<file path="src/rtl/pipe_ctrl_gen.sv">
// pipe_ctrl_gen: pipeline controller for the PC/IF/ID/EX stages.
//   - Merges NUM_SRC stall requests into one per-stage hold mask through SRC_MASK.
//   - Redirects the PC from an EX jump or a CLINT trap. The trap wins when both fire.
//   - Keeps FLUSH_MASK applied for FLUSH_CYCLES cycles, counting the redirect cycle.
//   - Parks a redirect in PEND while the PC stage is stalled, then issues it.
//   - Counts stalled cycles and issued redirects in saturating counters.
// Ports:
//   clk, rst                          core clock; asynchronous active-low reset
//   ex_jump_flag/addr                 redirect request from EX
//   trap_jump_flag/addr               redirect request from CLINT
//   hold_req[NUM_SRC]                 per-source stall requests
//   perf_clr                          synchronous clear of both perf counters
//   hold_flag[STAGES]                 per-stage hold (bit0 PC, bit1 IF, bit2 ID, bit3 EX)
//   pc_jump_flag/addr                 PC redirect for this cycle
//   flush_busy                        controller is in PEND or FLUSH
//   perf_stall_cnt, perf_flush_cnt    perf counters

module pipe_ctrl_gen #(
   parameter int unsigned                  ADDR_W       = 32,
   parameter int unsigned                  NUM_SRC      = 3,
   parameter int unsigned                  STAGES       = 4,
   parameter logic [NUM_SRC*STAGES-1:0]    SRC_MASK     = 12'h761,
   parameter logic [STAGES-1:0]            FLUSH_MASK   = 4'b0110,
   parameter int unsigned                  FLUSH_CYCLES = 1,
   parameter int unsigned                  CNT_W        = 32
) (
   input  logic              clk,
   input  logic              rst,
   input  logic              ex_jump_flag,
   input  logic [ADDR_W-1:0] ex_jump_addr,
   input  logic              trap_jump_flag,
   input  logic [ADDR_W-1:0] trap_jump_addr,
   input  logic [NUM_SRC-1:0] hold_req,
   input  logic              perf_clr,
   output logic [STAGES-1:0] hold_flag,
   output logic              pc_jump_flag,
   output logic [ADDR_W-1:0] pc_jump_addr,
   output logic              flush_busy,
   output logic [CNT_W-1:0]  perf_stall_cnt,
   output logic [CNT_W-1:0]  perf_flush_cnt
);

   // The counter has to hold FLUSH_CYCLES-1, and it needs at least one bit.
   localparam int unsigned CW = (FLUSH_CYCLES > 1) ? $clog2(FLUSH_CYCLES) : 1;

   typedef enum logic [1:0] {StIdle, StPend, StFlush} state_e;

   state_e            state_q, state_d;
   logic [CW-1:0]     cnt_q, cnt_d;
   logic [ADDR_W-1:0] pend_addr_q, pend_addr_d;
   logic [CNT_W-1:0]  stall_cnt_q, stall_cnt_d;
   logic [CNT_W-1:0]  flush_cnt_q, flush_cnt_d;

   logic              req;
   logic [ADDR_W-1:0] req_addr;
   logic [STAGES-1:0] src_hold;
   logic              pc_busy;
   logic              issue;
   logic [ADDR_W-1:0] issue_addr;
   logic [STAGES-1:0] hold_int;

   assign req      = trap_jump_flag | ex_jump_flag;
   assign req_addr = trap_jump_flag ? trap_jump_addr : ex_jump_addr;

   always_comb begin
      src_hold = '0;
      for (int i = 0; i < NUM_SRC; i++) begin
         if (hold_req[i]) begin
            src_hold = src_hold | SRC_MASK[i*STAGES +: STAGES];
         end
      end
   end

   assign pc_busy = src_hold[0];

   always_comb begin
      state_d     = state_q;
      cnt_d       = cnt_q;
      pend_addr_d = pend_addr_q;
      hold_int    = src_hold;
      issue       = 1'b0;
      issue_addr  = '0;

      unique case (state_q)
         StIdle, StFlush: begin
            if (state_q == StFlush) begin
               hold_int = src_hold | FLUSH_MASK;
               cnt_d    = cnt_q - CW'(1);
               if (cnt_q == CW'(1)) begin
                  state_d = StIdle;
               end
            end
            // A new request restarts the sequence, whether or not a flush is running.
            if (req) begin
               hold_int = src_hold | FLUSH_MASK;
               if (pc_busy) begin
                  pend_addr_d = req_addr;
                  state_d     = StPend;
               end else begin
                  issue      = 1'b1;
                  issue_addr = req_addr;
               end
            end
         end
         StPend: begin
            hold_int = src_hold | FLUSH_MASK;
            if (req) begin
               pend_addr_d = req_addr;
            end
            if (!pc_busy) begin
               issue      = 1'b1;
               issue_addr = req ? req_addr : pend_addr_q;
            end
         end
         default: begin
            state_d = StIdle;
         end
      endcase

      if (issue) begin
         if (FLUSH_CYCLES > 1) begin
            cnt_d   = CW'(FLUSH_CYCLES - 1);
            state_d = StFlush;
         end else begin
            cnt_d   = '0;
            state_d = StIdle;
         end
      end
   end

   // The outputs are combinational, so they are forced to zero while reset is held.
   always_comb begin
      hold_flag    = rst ? hold_int : '0;
      pc_jump_flag = rst & issue;
      pc_jump_addr = (rst && issue) ? issue_addr : '0;
      flush_busy   = rst & (state_q != StIdle);
   end

   always_comb begin
      stall_cnt_d = stall_cnt_q;
      flush_cnt_d = flush_cnt_q;
      if (perf_clr) begin
         stall_cnt_d = '0;
         flush_cnt_d = '0;
      end else begin
         if ((|hold_flag) && !(&stall_cnt_q)) begin
            stall_cnt_d = stall_cnt_q + CNT_W'(1);
         end
         if (pc_jump_flag && !(&flush_cnt_q)) begin
            flush_cnt_d = flush_cnt_q + CNT_W'(1);
         end
      end
   end

   assign perf_stall_cnt = stall_cnt_q;
   assign perf_flush_cnt = flush_cnt_q;

   always_ff @(posedge clk or negedge rst) begin
      if (!rst) begin
         state_q     <= StIdle;
         cnt_q       <= '0;
         pend_addr_q <= '0;
         stall_cnt_q <= '0;
         flush_cnt_q <= '0;
      end else begin
         state_q     <= state_d;
         cnt_q       <= cnt_d;
         pend_addr_q <= pend_addr_d;
         stall_cnt_q <= stall_cnt_d;
         flush_cnt_q <= flush_cnt_d;
      end
   end

endmodule

</file>
<file path="config.mk">
export PLATFORM = asap7
export DESIGN_NAME = pipe_ctrl_gen
export DESIGN_NICKNAME = d
export VERILOG_FILES = /design/src/rtl/pipe_ctrl_gen.sv
export SDC_FILE = /design/constraint.sdc
export NUM_CORES = 1
export LEC_CHECK = 0
export BUFFER_PORTS_ARGS = -buffer_cell BUFx2_ASAP7_75t_R
export CAP_MARGIN = 20
export CORE_MARGIN = 1
export CORE_UTILIZATION = 55
export CORNER = BC
export DETAILED_ROUTE_END_ITERATION = 7
export PLACE_DENSITY = 0.89
export SLEW_MARGIN = 25
export SYNTH_ARGS = -nofsm -noshare
export SYNTH_HDL_FRONTEND = slang
export SYNTH_SLANG_ARGS = --single-unit
</file>
<file path="constraint.sdc">
# times in ps, capacitances in fF
create_clock -name clk -period 395 [get_ports clk]
set_input_delay 39.5 -clock clk [delete_from_list [all_inputs] [get_ports clk]]
set_output_delay 39.5 -clock clk [all_outputs]
set_load 5 [all_outputs]
</file>
### Word-level counts from Yosys, hierarchy flattened

Index checks and enable logic that the tools add are counted.

* word-level logic and storage cells: 67
* register bits after elaboration: 99

* muxes and demuxes: 33
* bitwise gates (word level): 3
* equal/unequal tests: 5
* reductions and logical operators: 18
* add/sub/neg operators: 3

Operator list (count)
* 2-to-1 mux 32 bit: 12
* case mux 32 bit (2 select lines): 2
* adder 32 x 1 -> 32 bit (second input constant): 2
* AND reduction 32 bit: 2
* nonzero test 2 bit: 6
* 2-to-1 mux 2 bit: 5
* 2-to-1 mux 3 bit: 3
* 2-to-1 mux 4 bit: 2
* case mux 4 bit (2 select lines): 1
* 2-to-1 mux 1 bit: 6
* != test 2 bit (second input constant): 3
* case mux 2 bit (2 select lines): 1
* OR reduction 4 bit: 1
* logical AND 1 bit: 3
* AND reduction 3 bit: 1
* bitwise AND 1 bit: 2
* equality test 2 x 1 -> 1 bit (second input constant): 1
* equality test 2 bit (second input constant): 1
* zero test 1 bit: 2
* zero test 2 bit: 1
* case mux 1 bit (2 select lines): 1
* AND reduction 2 bit: 1
* OR reduction 2 bit: 1
* bitwise OR 1 bit: 1
* subtractor 1 bit (second input constant): 1

### Longest topological paths before layout

Gate-level depths: netlist of the first run.

* word-level depth: 11
* gate-level depth with buffers: 9

### Least setup slack after synthesis of the first run

Ideal clock, no wire load.

* path type: reg-to-output
* start point: reg state_q[0]
* end point: out pc_jump_addr[10]
* data required time: 355.5 ps
* arrival: 197.8 ps
* path slack: 157.7 ps
* cell stages (with the launch flop): 8
* cells stage by stage: DFFASRHQNx1 > BUFx2 > OR2x2 > BUFx2 > BUFx2 > NAND3x1 > OA21x2 > NOR2x1

* longest elaborated chain between the ends: 5

Ends and longest elaborated chain
* from (decl): RTL line 48 `state_e state_q, state_d;`
* from (signal assigned): RTL line 160 `state_q <= StIdle;`
* from (signal assigned): RTL line 166 `state_q <= state_d;`
* equality test 2 bit / zero test 2 bit (equally long branches): RTL line 84 `unique case (state_q)`
* OR reduction 2 bit: RTL line 84
* case mux 1 bit (2 select lines): RTL line 84
* logical AND 1 bit: RTL line 135 `pc_jump_addr = (rst && issue) ? issue_addr : '0;`
* 2-to-1 mux 32 bit (*): RTL line 135
* to (decl): RTL line 37 `output logic [ADDR_W-1:0] pc_jump_addr,`

Mark *: on every way between the ends. The rest lies on a longest branch, timed or not.

### Final worst setup path of the first run

* start point: reg state_q[0]
* end point: out pc_jump_addr[18]

Same word-level chain as after synthesis.

==> results.ini, run 1 <==
[outcome]
run_status = finished, final reports clean

[cts]
postCtsResizedCells = 0
cts-root-buf = BUFx4
insertion_delay_ps = 50
cts_setup_buffers = 0
ctsHoldBuffers = 1
clk_path_buf_depth = 2
htree_num_levels = 3
cts.sinks = 99
tritoncts = built
clk_pin_slew_ps = 23
numCtsBuffers = 9

[placed_design]
pre_cts_ws_ps = 90.8
dpl.hpwl_um = 1600
place.port_buffers = 172
postPlaceCellArea_um2 = 116
dp_cells = 1072
place.gp.congestion = 0.594

[synthesis]
yosysWarnings = 1
async_flop_share_pct = 100
synth.distinct_cells = 35
yosysTopAreaCell = DFFASRHQNx1
synth_area_um2 = 100
synth_area_leaders = DFFASRHQNx1 (37%), OA21x2 (8.0%), NAND3x1 (5.1%), AO21x1 (4.7%), NOR2x1 (4.4%)
synth_ff_type = DFFASRHQNx1
synth_most_common_cell = DFFASRHQNx1
ys_seq_area_share_pct = 37.5
synth_seq_cells = 99
netlist.area_leader.share_pct = 37.5
avgSynthCellArea_um2 = 0.134
synthCells = 748
ys_top_cells_by_count = DFFASRHQNx1 (99), OA21x2 (78), INVx1 (74)

[worst_setup_path]
crit_family = simple AND/OR/NAND/NOR gates
worstSetupStartpointType = flip-flop
path_cells = OR2x2 -> BUFx3 -> NAND3x1 -> OA21x2 -> NOR2x1 -> BUFx2
cp.required_ps = 356
slowest_delay_ps = 71
worstPathArrival_ps = 303
crit_fanout = 23
worstSetupPathType = flip-flop to output pin
path_buf_inv = 2
slowest_stage = DFFASRHQNx1
crit_path_end_kind = output pin

[route]
wl_per_cell_um = 2.02
routed_wl_um = 2200
detail-route-antenna-nets = 0
dr.pass1.iters = 4
drc = 0
via_per_inst = 7.41
drt_iter0_drc = 243
via_count = 8070

[timing]
layout_min_cycle_time_ps = 342
finalSetupViolCount = 0
fin_crit_sh_pct = 86.6
drv_slew = 0
skew_ps = 4.34
worst_pin_slew_ps = 163
finalWorstSetupSlack_ps = 52.9
rsz0062_at_grt = false
fin_tns_setup_ps = 0
relSlewSlack_pct = 49.1
fmax_mhz = 2920
finalHoldViolations = 0

[layout]
stdcell_area_um2 = 118
regArea_um2 = 37.5
syn2layout_area_growth_pct = 18.3
diodes = 0
multi_input_area_um2 = 54.8
nFillCells = 948
num-nets-final = 1058
final_layout_size_suffix_gt1_share_pct = 37.0
stdcell_count = 1089

[floorplanning]
core_um2 = 178
dieArea_um2 = 240
die_width_um = 15.5
rows = 49
die_h_um = 15.5
io_pins = 174
start_util_pct = 56.3

[power]
total_power_uw = 691
vdd.ir_drop.worst_v = 0.00274
powerDensity_mw_per_mm2 = 5840
power_leakage_nw = 60.0

[grt]
grt_pass1_wl_um = 3530
grt_pass1_vias = 7384
overflow = 0
grt_usage_pct = 10.9
grt_max_degree = 86

[run]
drv_cap = 0

[hold_path]
holdCritPathClass = input port to async pin

routing by layer:
layer,track usage (%),wire (um),vias to the layer above
M2,25.1,736,4282
M6,0,0,0
M5,3.10,73,0
M4,3.98,323,94
M7,0,0,-
M1,-,-,2988
M3,21.5,1060,706
through the flow:
step	hold WS, ps	utilization [%]
6_report	6.36	66.6
5_1_grt	3.55	66.6
4_1_cts	5.90	66.6
3_5_place_dp	43.8	65.4
3_3_place_gp	43.0	65.4
2_1_floorplan	22.6	-
where the power goes:
part | switching (mW) | internal [mW] | leakage [nW]
logic | 0.0926 | 0.0782 | 47.9
clock network | 0.128 | 0.115 | 1.59
registers | 0.0148 | 0.262 | 10.5
flip-flops by register name, indices dropped and copies added (netlist names):
name / cells
perf_stall_cnt: 32
cnt_q: 1
perf_flush_cnt: 32
state_q: 2
pend_addr_q: 32
worst reg2reg max path, stage by stage (launching register included):
cell	delay, ps
DFFASRHQNx1	72
OR2x2	65
BUFx3	45
OAI21x1	27
AO21x1	34
OR4x1	34
OA211x2	28
worst paths after layout:
path | endpoint | startpoint | depth (start not counted) | slack (ps)
max | pc_jump_addr[18] | state_q[0] | 6 | 53
min | perf_stall_cnt[0] | rst | 2 | 6
max reg2reg | perf_stall_cnt[28] | state_q[0] | 6 | 86
min reg2reg | perf_flush_cnt[31] | perf_flush_cnt[31] | 1 | 44
max in group asynchronous | pend_addr_q[3] | rst | 3 | 293
min in group clk | state_q[1] | ex_jump_flag | 3 | 16
final cells by class:
| class | count | area share, % |
|---|---|---|
| Multi-Input combinational cell | 518 | 46.2 |
| Sequential cell | 99 | 31.7 |
| Timing Repair Buffer | 183 | 11.5 |
| Tie cell | 100 | 3.69 |
| Inverter | 75 | 2.78 |
| Tap cell | 98 | 2.41 |
| Clock buffer | 14 | 1.49 |
| Clock inverter | 2 | 0.148 |
cell families (layout without fill, tap and decap cells):
family / count (synthesis) / after routing / synth area share, %
buffers and inverters: 129 / 274 / 7.72
AND/OR/NAND/NOR: 305 / 305 / 30.8
AO/OA/AOI/OAI: 213 / 213 / 23.9
flip-flops: 99 / 99 / 37.5
other: 2 / 100 / 0.0874
cells in the final DEF (no fill, tap or decap), drive strengths merged, types with 10 or more instances in the layout:
master | netlist | routed
AND2 | 35 | 35
AND3 | 25 | 25
AO21 | 54 | 54
AOI21 | 10 | 10
AOI211 | 12 | 12
BUF | 54 | 197
DFFASRHQN | 99 | 99
INV | 75 | 77
NAND2 | 42 | 42
NAND3 | 32 | 32
NOR2 | 50 | 50
OA21 | 78 | 78
OA211 | 26 | 26
OAI21 | 21 | 21
OR2 | 18 | 18
OR3 | 37 | 37
OR4 | 39 | 39
OR5 | 11 | 11
TIEHI | 1 | 99
(Power assumes the default switching activity.)
==> run 2, diff against run 1 <==
--- a/config.mk
+++ b/config.mk
@@ -7,7 +7,7 @@
 export LEC_CHECK = 0
 export BUFFER_PORTS_ARGS = -buffer_cell BUFx2_ASAP7_75t_R
 export CAP_MARGIN = 20
-export CORE_MARGIN = 1
+export CORE_MARGIN = 2
 export CORE_UTILIZATION = 55
 export CORNER = BC
 export DETAILED_ROUTE_END_ITERATION = 7
==> results.ini, run 2 (same netlist as run 1, synthesis figures left out) <==
[outcome]
run_status = finished, final reports clean

[timing]
finalHoldViolations = 0  ; unchanged
relSlewSlack_pct = 52.4  ; +3.3 points
skew_ps = 4.81  ; +0.472 ps
layout_min_cycle_time_ps = 342  ; -0.518 ps
finalSetupViolCount = 0  ; unchanged
fmax_mhz = 2930  ; +0.15%
rsz0062_at_grt = false
fin_tns_setup_ps = 0  ; unchanged
drv_slew = 0  ; unchanged
worst_pin_slew_ps = 152  ; -10.5 ps
fin_crit_sh_pct = 86.5  ; -0.13 points

[route]
wl_m4_um = 356  ; +10%
drc = 0  ; unchanged
wl_per_cell_um = 2.16  ; +7.0%
via_per_inst = 7.33  ; -1.1%
via_count = 7980  ; -1.1%
wl_m2_um = 808  ; +9.8%
drt_iter0_drc = 250  ; +2.9%
wl_m3_um = 1110  ; +4.1%
dr.pass1.iters = 4  ; unchanged
routed_wl_um = 2350  ; +7.0%
detail-route-antenna-nets = 0  ; unchanged

[layout]
num-nets-final = 1058  ; unchanged
mostFrequentLayoutCells = BUFx2 (173), DFFASRHQNx1 (99), TIEHIx1 (99)
diodes = 0  ; unchanged
final_layout_size_suffix_gt1_share_pct = 37.0  ; unchanged
syn2layout_area_growth_pct = 18.3  ; unchanged
nFillCells = 935  ; -1.4%
final_common_cell = BUFx2

[placed_design]
place.port_buffers = 172  ; unchanged
dpl.hpwl_um = 1790  ; +12%
place.gp.congestion = 0.598  ; +0.71%

[cts]
tritoncts = built
postCtsResizedCells = 0  ; unchanged
numCtsBuffers = 9  ; unchanged
clk_pin_slew_ps = 23  ; about the same
clk_path_buf_depth = 2  ; unchanged
cts-root-buf = BUFx4
htree_num_levels = 3  ; unchanged
insertion_delay_ps = 51  ; about the same
cts.sinks = 99  ; unchanged

[grt]
grt_usage_pct = 9.17  ; -1.8 points
overflow = 0  ; unchanged
grt_pass1_wl_um = 3730  ; +5.8%
grt_max_degree = 92  ; +7.0%
grt_pass1_vias = 7295  ; -1.2%

[power]
power_leakage_nw = 60.1  ; +0.15%
total_power_uw = 678  ; -1.9%
vdd.ir_drop.worst_v = 0.00222  ; -19%
powerDensity_mw_per_mm2 = 5730  ; -1.9%

[worst_setup_path]
worstPathArrival_ps = 302  ; about the same
cp.required_ps = 356  ; about the same
worstSetupPathType = flip-flop to output pin
crit_path_end_kind = output pin
worstSetupStartpointType = flip-flop
crit_fanout = 20  ; -13%

[floorplanning]
die_h_um = 17.5  ; +13%
core_um2 = 177  ; -0.40%
io_pins = 174  ; unchanged
rows = 49  ; unchanged
dieArea_um2 = 306  ; +27%
die_width_um = 17.5  ; +13%
start_util_pct = 56.5  ; +0.23 points

[hold_path]
holdCritPathClass = input port to async pin

[run]
drv_cap = 0  ; unchanged

[run 2: cell types whose count changed in the layout (fill, tap and decap cells not counted), sizes merged]
cell	previous run	this run
INV	77	80
BUF	197	194
[run 2: final timing paths]
| check | startpoint | end | slack, ps | cells after the start |
|---|---|---|---|---|
| worst max-delay path | state_q[0] | pc_jump_addr[19] | 53 | 6 |
| worst min-delay path | rst | pend_addr_q[25] | 6 | 2 |
| worst max register to register | perf_flush_cnt[1] | perf_flush_cnt[21] | 104 | 5 |
| worst min register to register | perf_flush_cnt[31] | perf_flush_cnt[31] | 45 | 1 |
| min in group clk | ex_jump_flag | state_q[1] | 14 | 3 |
| max in group asynchronous | rst | perf_flush_cnt[23] | 307 | 3 |
[run 2: repair_timing]
| action | in CTS | in global routing |
|---|---|---|
| hold buffers | 1 | 0 |
| setup buffers | 0 | 0 |
| hold endpoints to repair | 8 | 0 |
[run 2: area by class of cell]
cell class	count	area [um2]	area share [%]
Clock buffer	11	1.33	1.12
Inverter	75	3.30	2.78
Tie cell	100	4.37	3.69
Sequential cell	99	37.5	31.7
Multi-Input combinational cell	518	54.8	46.2
Timing Repair Buffer	183	13.8	11.6
Clock inverter	5	0.496	0.419
Tap cell	98	2.86	2.41
[run 2: through the flow]
step                setup slack, ps  area (um2)  hold slack, ps  std cells  utilization [%]
detailed placement              112         117            44.5       1072             65.8
global route                   45.1         118            4.09       1089             66.8
CTS                            57.2         118            4.79       1089             66.8
floorplan                       158         104            22.6        846                -
global placement                115         117            43.7       1072             65.8
finish                         53.4         118            5.72       1089             66.8
[run 2: where the power goes]
group          internal (mW)  total [mW]  switching [mW]  leakage (nW)
clock network         0.0934       0.231           0.138          1.46
logic                 0.0786       0.171          0.0922          48.2
registers              0.262       0.276          0.0144          10.5
[run 2: routing by layer]
layer | up-vias | track usage (%) | share of wire [%]
M1 | 2988 | - | -
M2 | 4266 | 20.2 | 34
M3 | 630 | 17.7 | 47
M4 | 96 | 4.56 | 15
M5 | 0 | 2.40 | 3.4
M6 | 0 | 0 | 0
M7 | - | 0 | 0
[run 2: worst max-delay path, stage by stage, from the launching register on]
cell         delay, ps
DFFASRHQNx1         73
OR2x2               59
BUFx6f              37
NAND3x1             16
OA21x2              19
NOR2x1               7
BUFx2               24
==> run 3, diff against run 2 <==
==> constraint.sdc (replaced) <==
# times in ps, capacitances in fF
create_clock -name clk -period 360 [get_ports clk]
set_input_delay 36 -clock clk [delete_from_list [all_inputs] [get_ports clk]]
set_output_delay 36 -clock clk [all_outputs]
set_load 5 [all_outputs]
==> results.ini, run 3 (same netlist as run 1, synthesis figures left out) <==
[floorplanning]
die_h_um = 17.5  ; unchanged
start_util_pct = 56.5  ; unchanged
die_width_um = 17.5  ; unchanged
io_pins = 174  ; unchanged
core_um2 = 177  ; unchanged
rows = 49  ; unchanged
dieArea_um2 = 306  ; unchanged

[timing]
finalHoldViolations = 0  ; unchanged
relSlewSlack_pct = 53.9  ; +1.5 points
finalSetupViolCount = 0  ; unchanged
fmax_mhz = 3180
layout_min_cycle_time_ps = 315
fin_tns_setup_ps = 0  ; unchanged
finalWorstSetupSlack_ps = 45.0  ; -8.38 ps
fin_crit_sh_pct = 87.5
worst_pin_slew_ps = 147  ; -4.91 ps
rsz0062_at_grt = false
holdWs_ps = 12.6  ; +6.90 ps
skew_ps = 3.73  ; -1.08 ps
drv_slew = 0  ; unchanged

[run]
drv_cap = 0  ; unchanged

[cts]
insertion_delay_ps = 50  ; about the same
ctsHoldBuffers = 0  ; -1
htree_num_levels = 3  ; unchanged
cts-root-buf = BUFx4
clk_pin_slew_ps = 21  ; -2 ps
postCtsResizedCells = 0  ; unchanged
numCtsBuffers = 9  ; unchanged
cts_setup_buffers = 0  ; unchanged
clk_path_buf_depth = 2  ; unchanged
cts.sinks = 99  ; unchanged
tritoncts = built

[layout]
syn2layout_area_growth_pct = 18.8
nFillCells = 944  ; +0.96%
diodes = 0  ; unchanged
stdcell_count = 1094  ; +0.46%
num-nets-final = 1063  ; +0.47%
stdcell_area_um2 = 119  ; +0.43%
final_common_cell = BUFx2
mostFrequentLayoutCells = BUFx2 (174), DFFASRHQNx1 (99), TIEHIx1 (99)
final_layout_size_suffix_gt1_share_pct = 37.3  ; +0.32 points
fin_util_pct = 67.1  ; +0.29 points

[route]
routed_wl_um = 2380  ; +1.2%
wl_per_cell_um = 2.17  ; +0.73%
dr.pass1.iters = 4  ; unchanged
drt_iter0_drc = 218  ; -13%
via_per_inst = 7.39  ; +0.89%
via_count = 8088  ; +1.4%
drc = 0  ; unchanged
detail-route-antenna-nets = 0  ; unchanged

[power]
power_leakage_nw = 60.8  ; +1.0%
vdd.ir_drop.worst_v = 0.00255  ; +15%
powerDensity_mw_per_mm2 = 6380  ; +11%
total_power_uw = 759  ; +12%

[worst_setup_path]
crit_family = simple AND/OR/NAND/NOR gates
worstSetupStartpointType = flip-flop
slowest_stage = DFFASRHQNx1
crit_path_end_kind = output pin
r2r-start = perf_stall_cnt[5]
slowest_delay_ps = 72  ; about the same
path_buf_inv = 2  ; unchanged
cp.required_ps = 324  ; -31 ps
crit_fanout = 12  ; -40%
path_cells = OR2x2 -> BUFx3 -> NAND3x1 -> OA21x2 -> NOR2x1 -> BUFx2
worstSetupPathType = flip-flop to output pin
crit_start = state_q[0]
worstPathArrival_ps = 279  ; -23 ps

[grt]
grt_pass1_wl_um = 3700  ; -0.94%
overflow = 0  ; unchanged
grt-busiest-layer = M2
grt_pass1_vias = 7254  ; -0.56%
grt_max_degree = 100  ; +8.7%
m4_usage_pct = 4.72  ; +0.15 points
grt_usage_pct = 9.20  ; +0.030 points
use_m3_pct = 17.8  ; +0.088 points
grtUsagem2_pct = 20.0  ; -0.21 points

[hold_path]
hold_path.startpoint = ex_jump_flag
holdCritPathClass = input port to flip-flop

[placed_design]
postPlaceCellArea_um2 = 117  ; +0.40%
pre_cts_ws_ps = 86.0  ; -26.0 ps
place.port_buffers = 172  ; unchanged
dpl.hpwl_um = 1840  ; +2.7%
place.gp.congestion = 0.606  ; +1.4%
dp_cells = 1078  ; +0.56%

[outcome]
run_status = finished, final reports clean

## run 3: cell count changes in the layout (fill, tap and decap cells not counted), sizes merged
cell  previous run  this run
BUF            194       202
INV             80        77
## run 3: where the power goes
part,total (mW),internal (mW),switching [mW],leakage [nW]
clock network,0.268,0.127,0.141,1.59
registers,0.304,0.287,0.0163,10.5
logic,0.187,0.0853,0.102,48.6
## run 3: cell type report
| type | instances | area, um2 | area share (%) |
|---|---|---|---|
| Sequential cell | 99 | 37.5 | 31.6 |
| Tap cell | 98 | 2.86 | 2.40 |
| Clock buffer | 14 | 1.76 | 1.48 |
| Multi-Input combinational cell | 518 | 54.8 | 46.0 |
| Clock inverter | 2 | 0.175 | 0.147 |
| Tie cell | 100 | 4.37 | 3.68 |
| Inverter | 75 | 3.30 | 2.77 |
| Timing Repair Buffer | 188 | 14.2 | 11.9 |
## run 3: worst paths after layout
path                            slack (ps)                  to  cells past startpoint
worst max-delay path                    45    pc_jump_addr[21]                      6
worst min-delay path                    13          state_q[1]                      3
worst max register to register          78   perf_stall_cnt[2]                      6
worst min register to register          43  perf_flush_cnt[31]                      1
max in group asynchronous              289  perf_flush_cnt[11]                      2
min in group asynchronous               23   perf_stall_cnt[7]                      2
## run 3: worst min-delay path: cells and delay by family
family,cells,cell delay (ps)
buffers and inverters,1,11
AND/OR/NAND/NOR,2,28
## run 3: metal layers
metal	vias up	part of all wire [%]	routed length, um
M7	-	0	0
M6	0	0	0
M5	0	3.4	82
M4	104	16	370
M3	651	47	1120
M2	4335	34	800
M1	2998	-	-
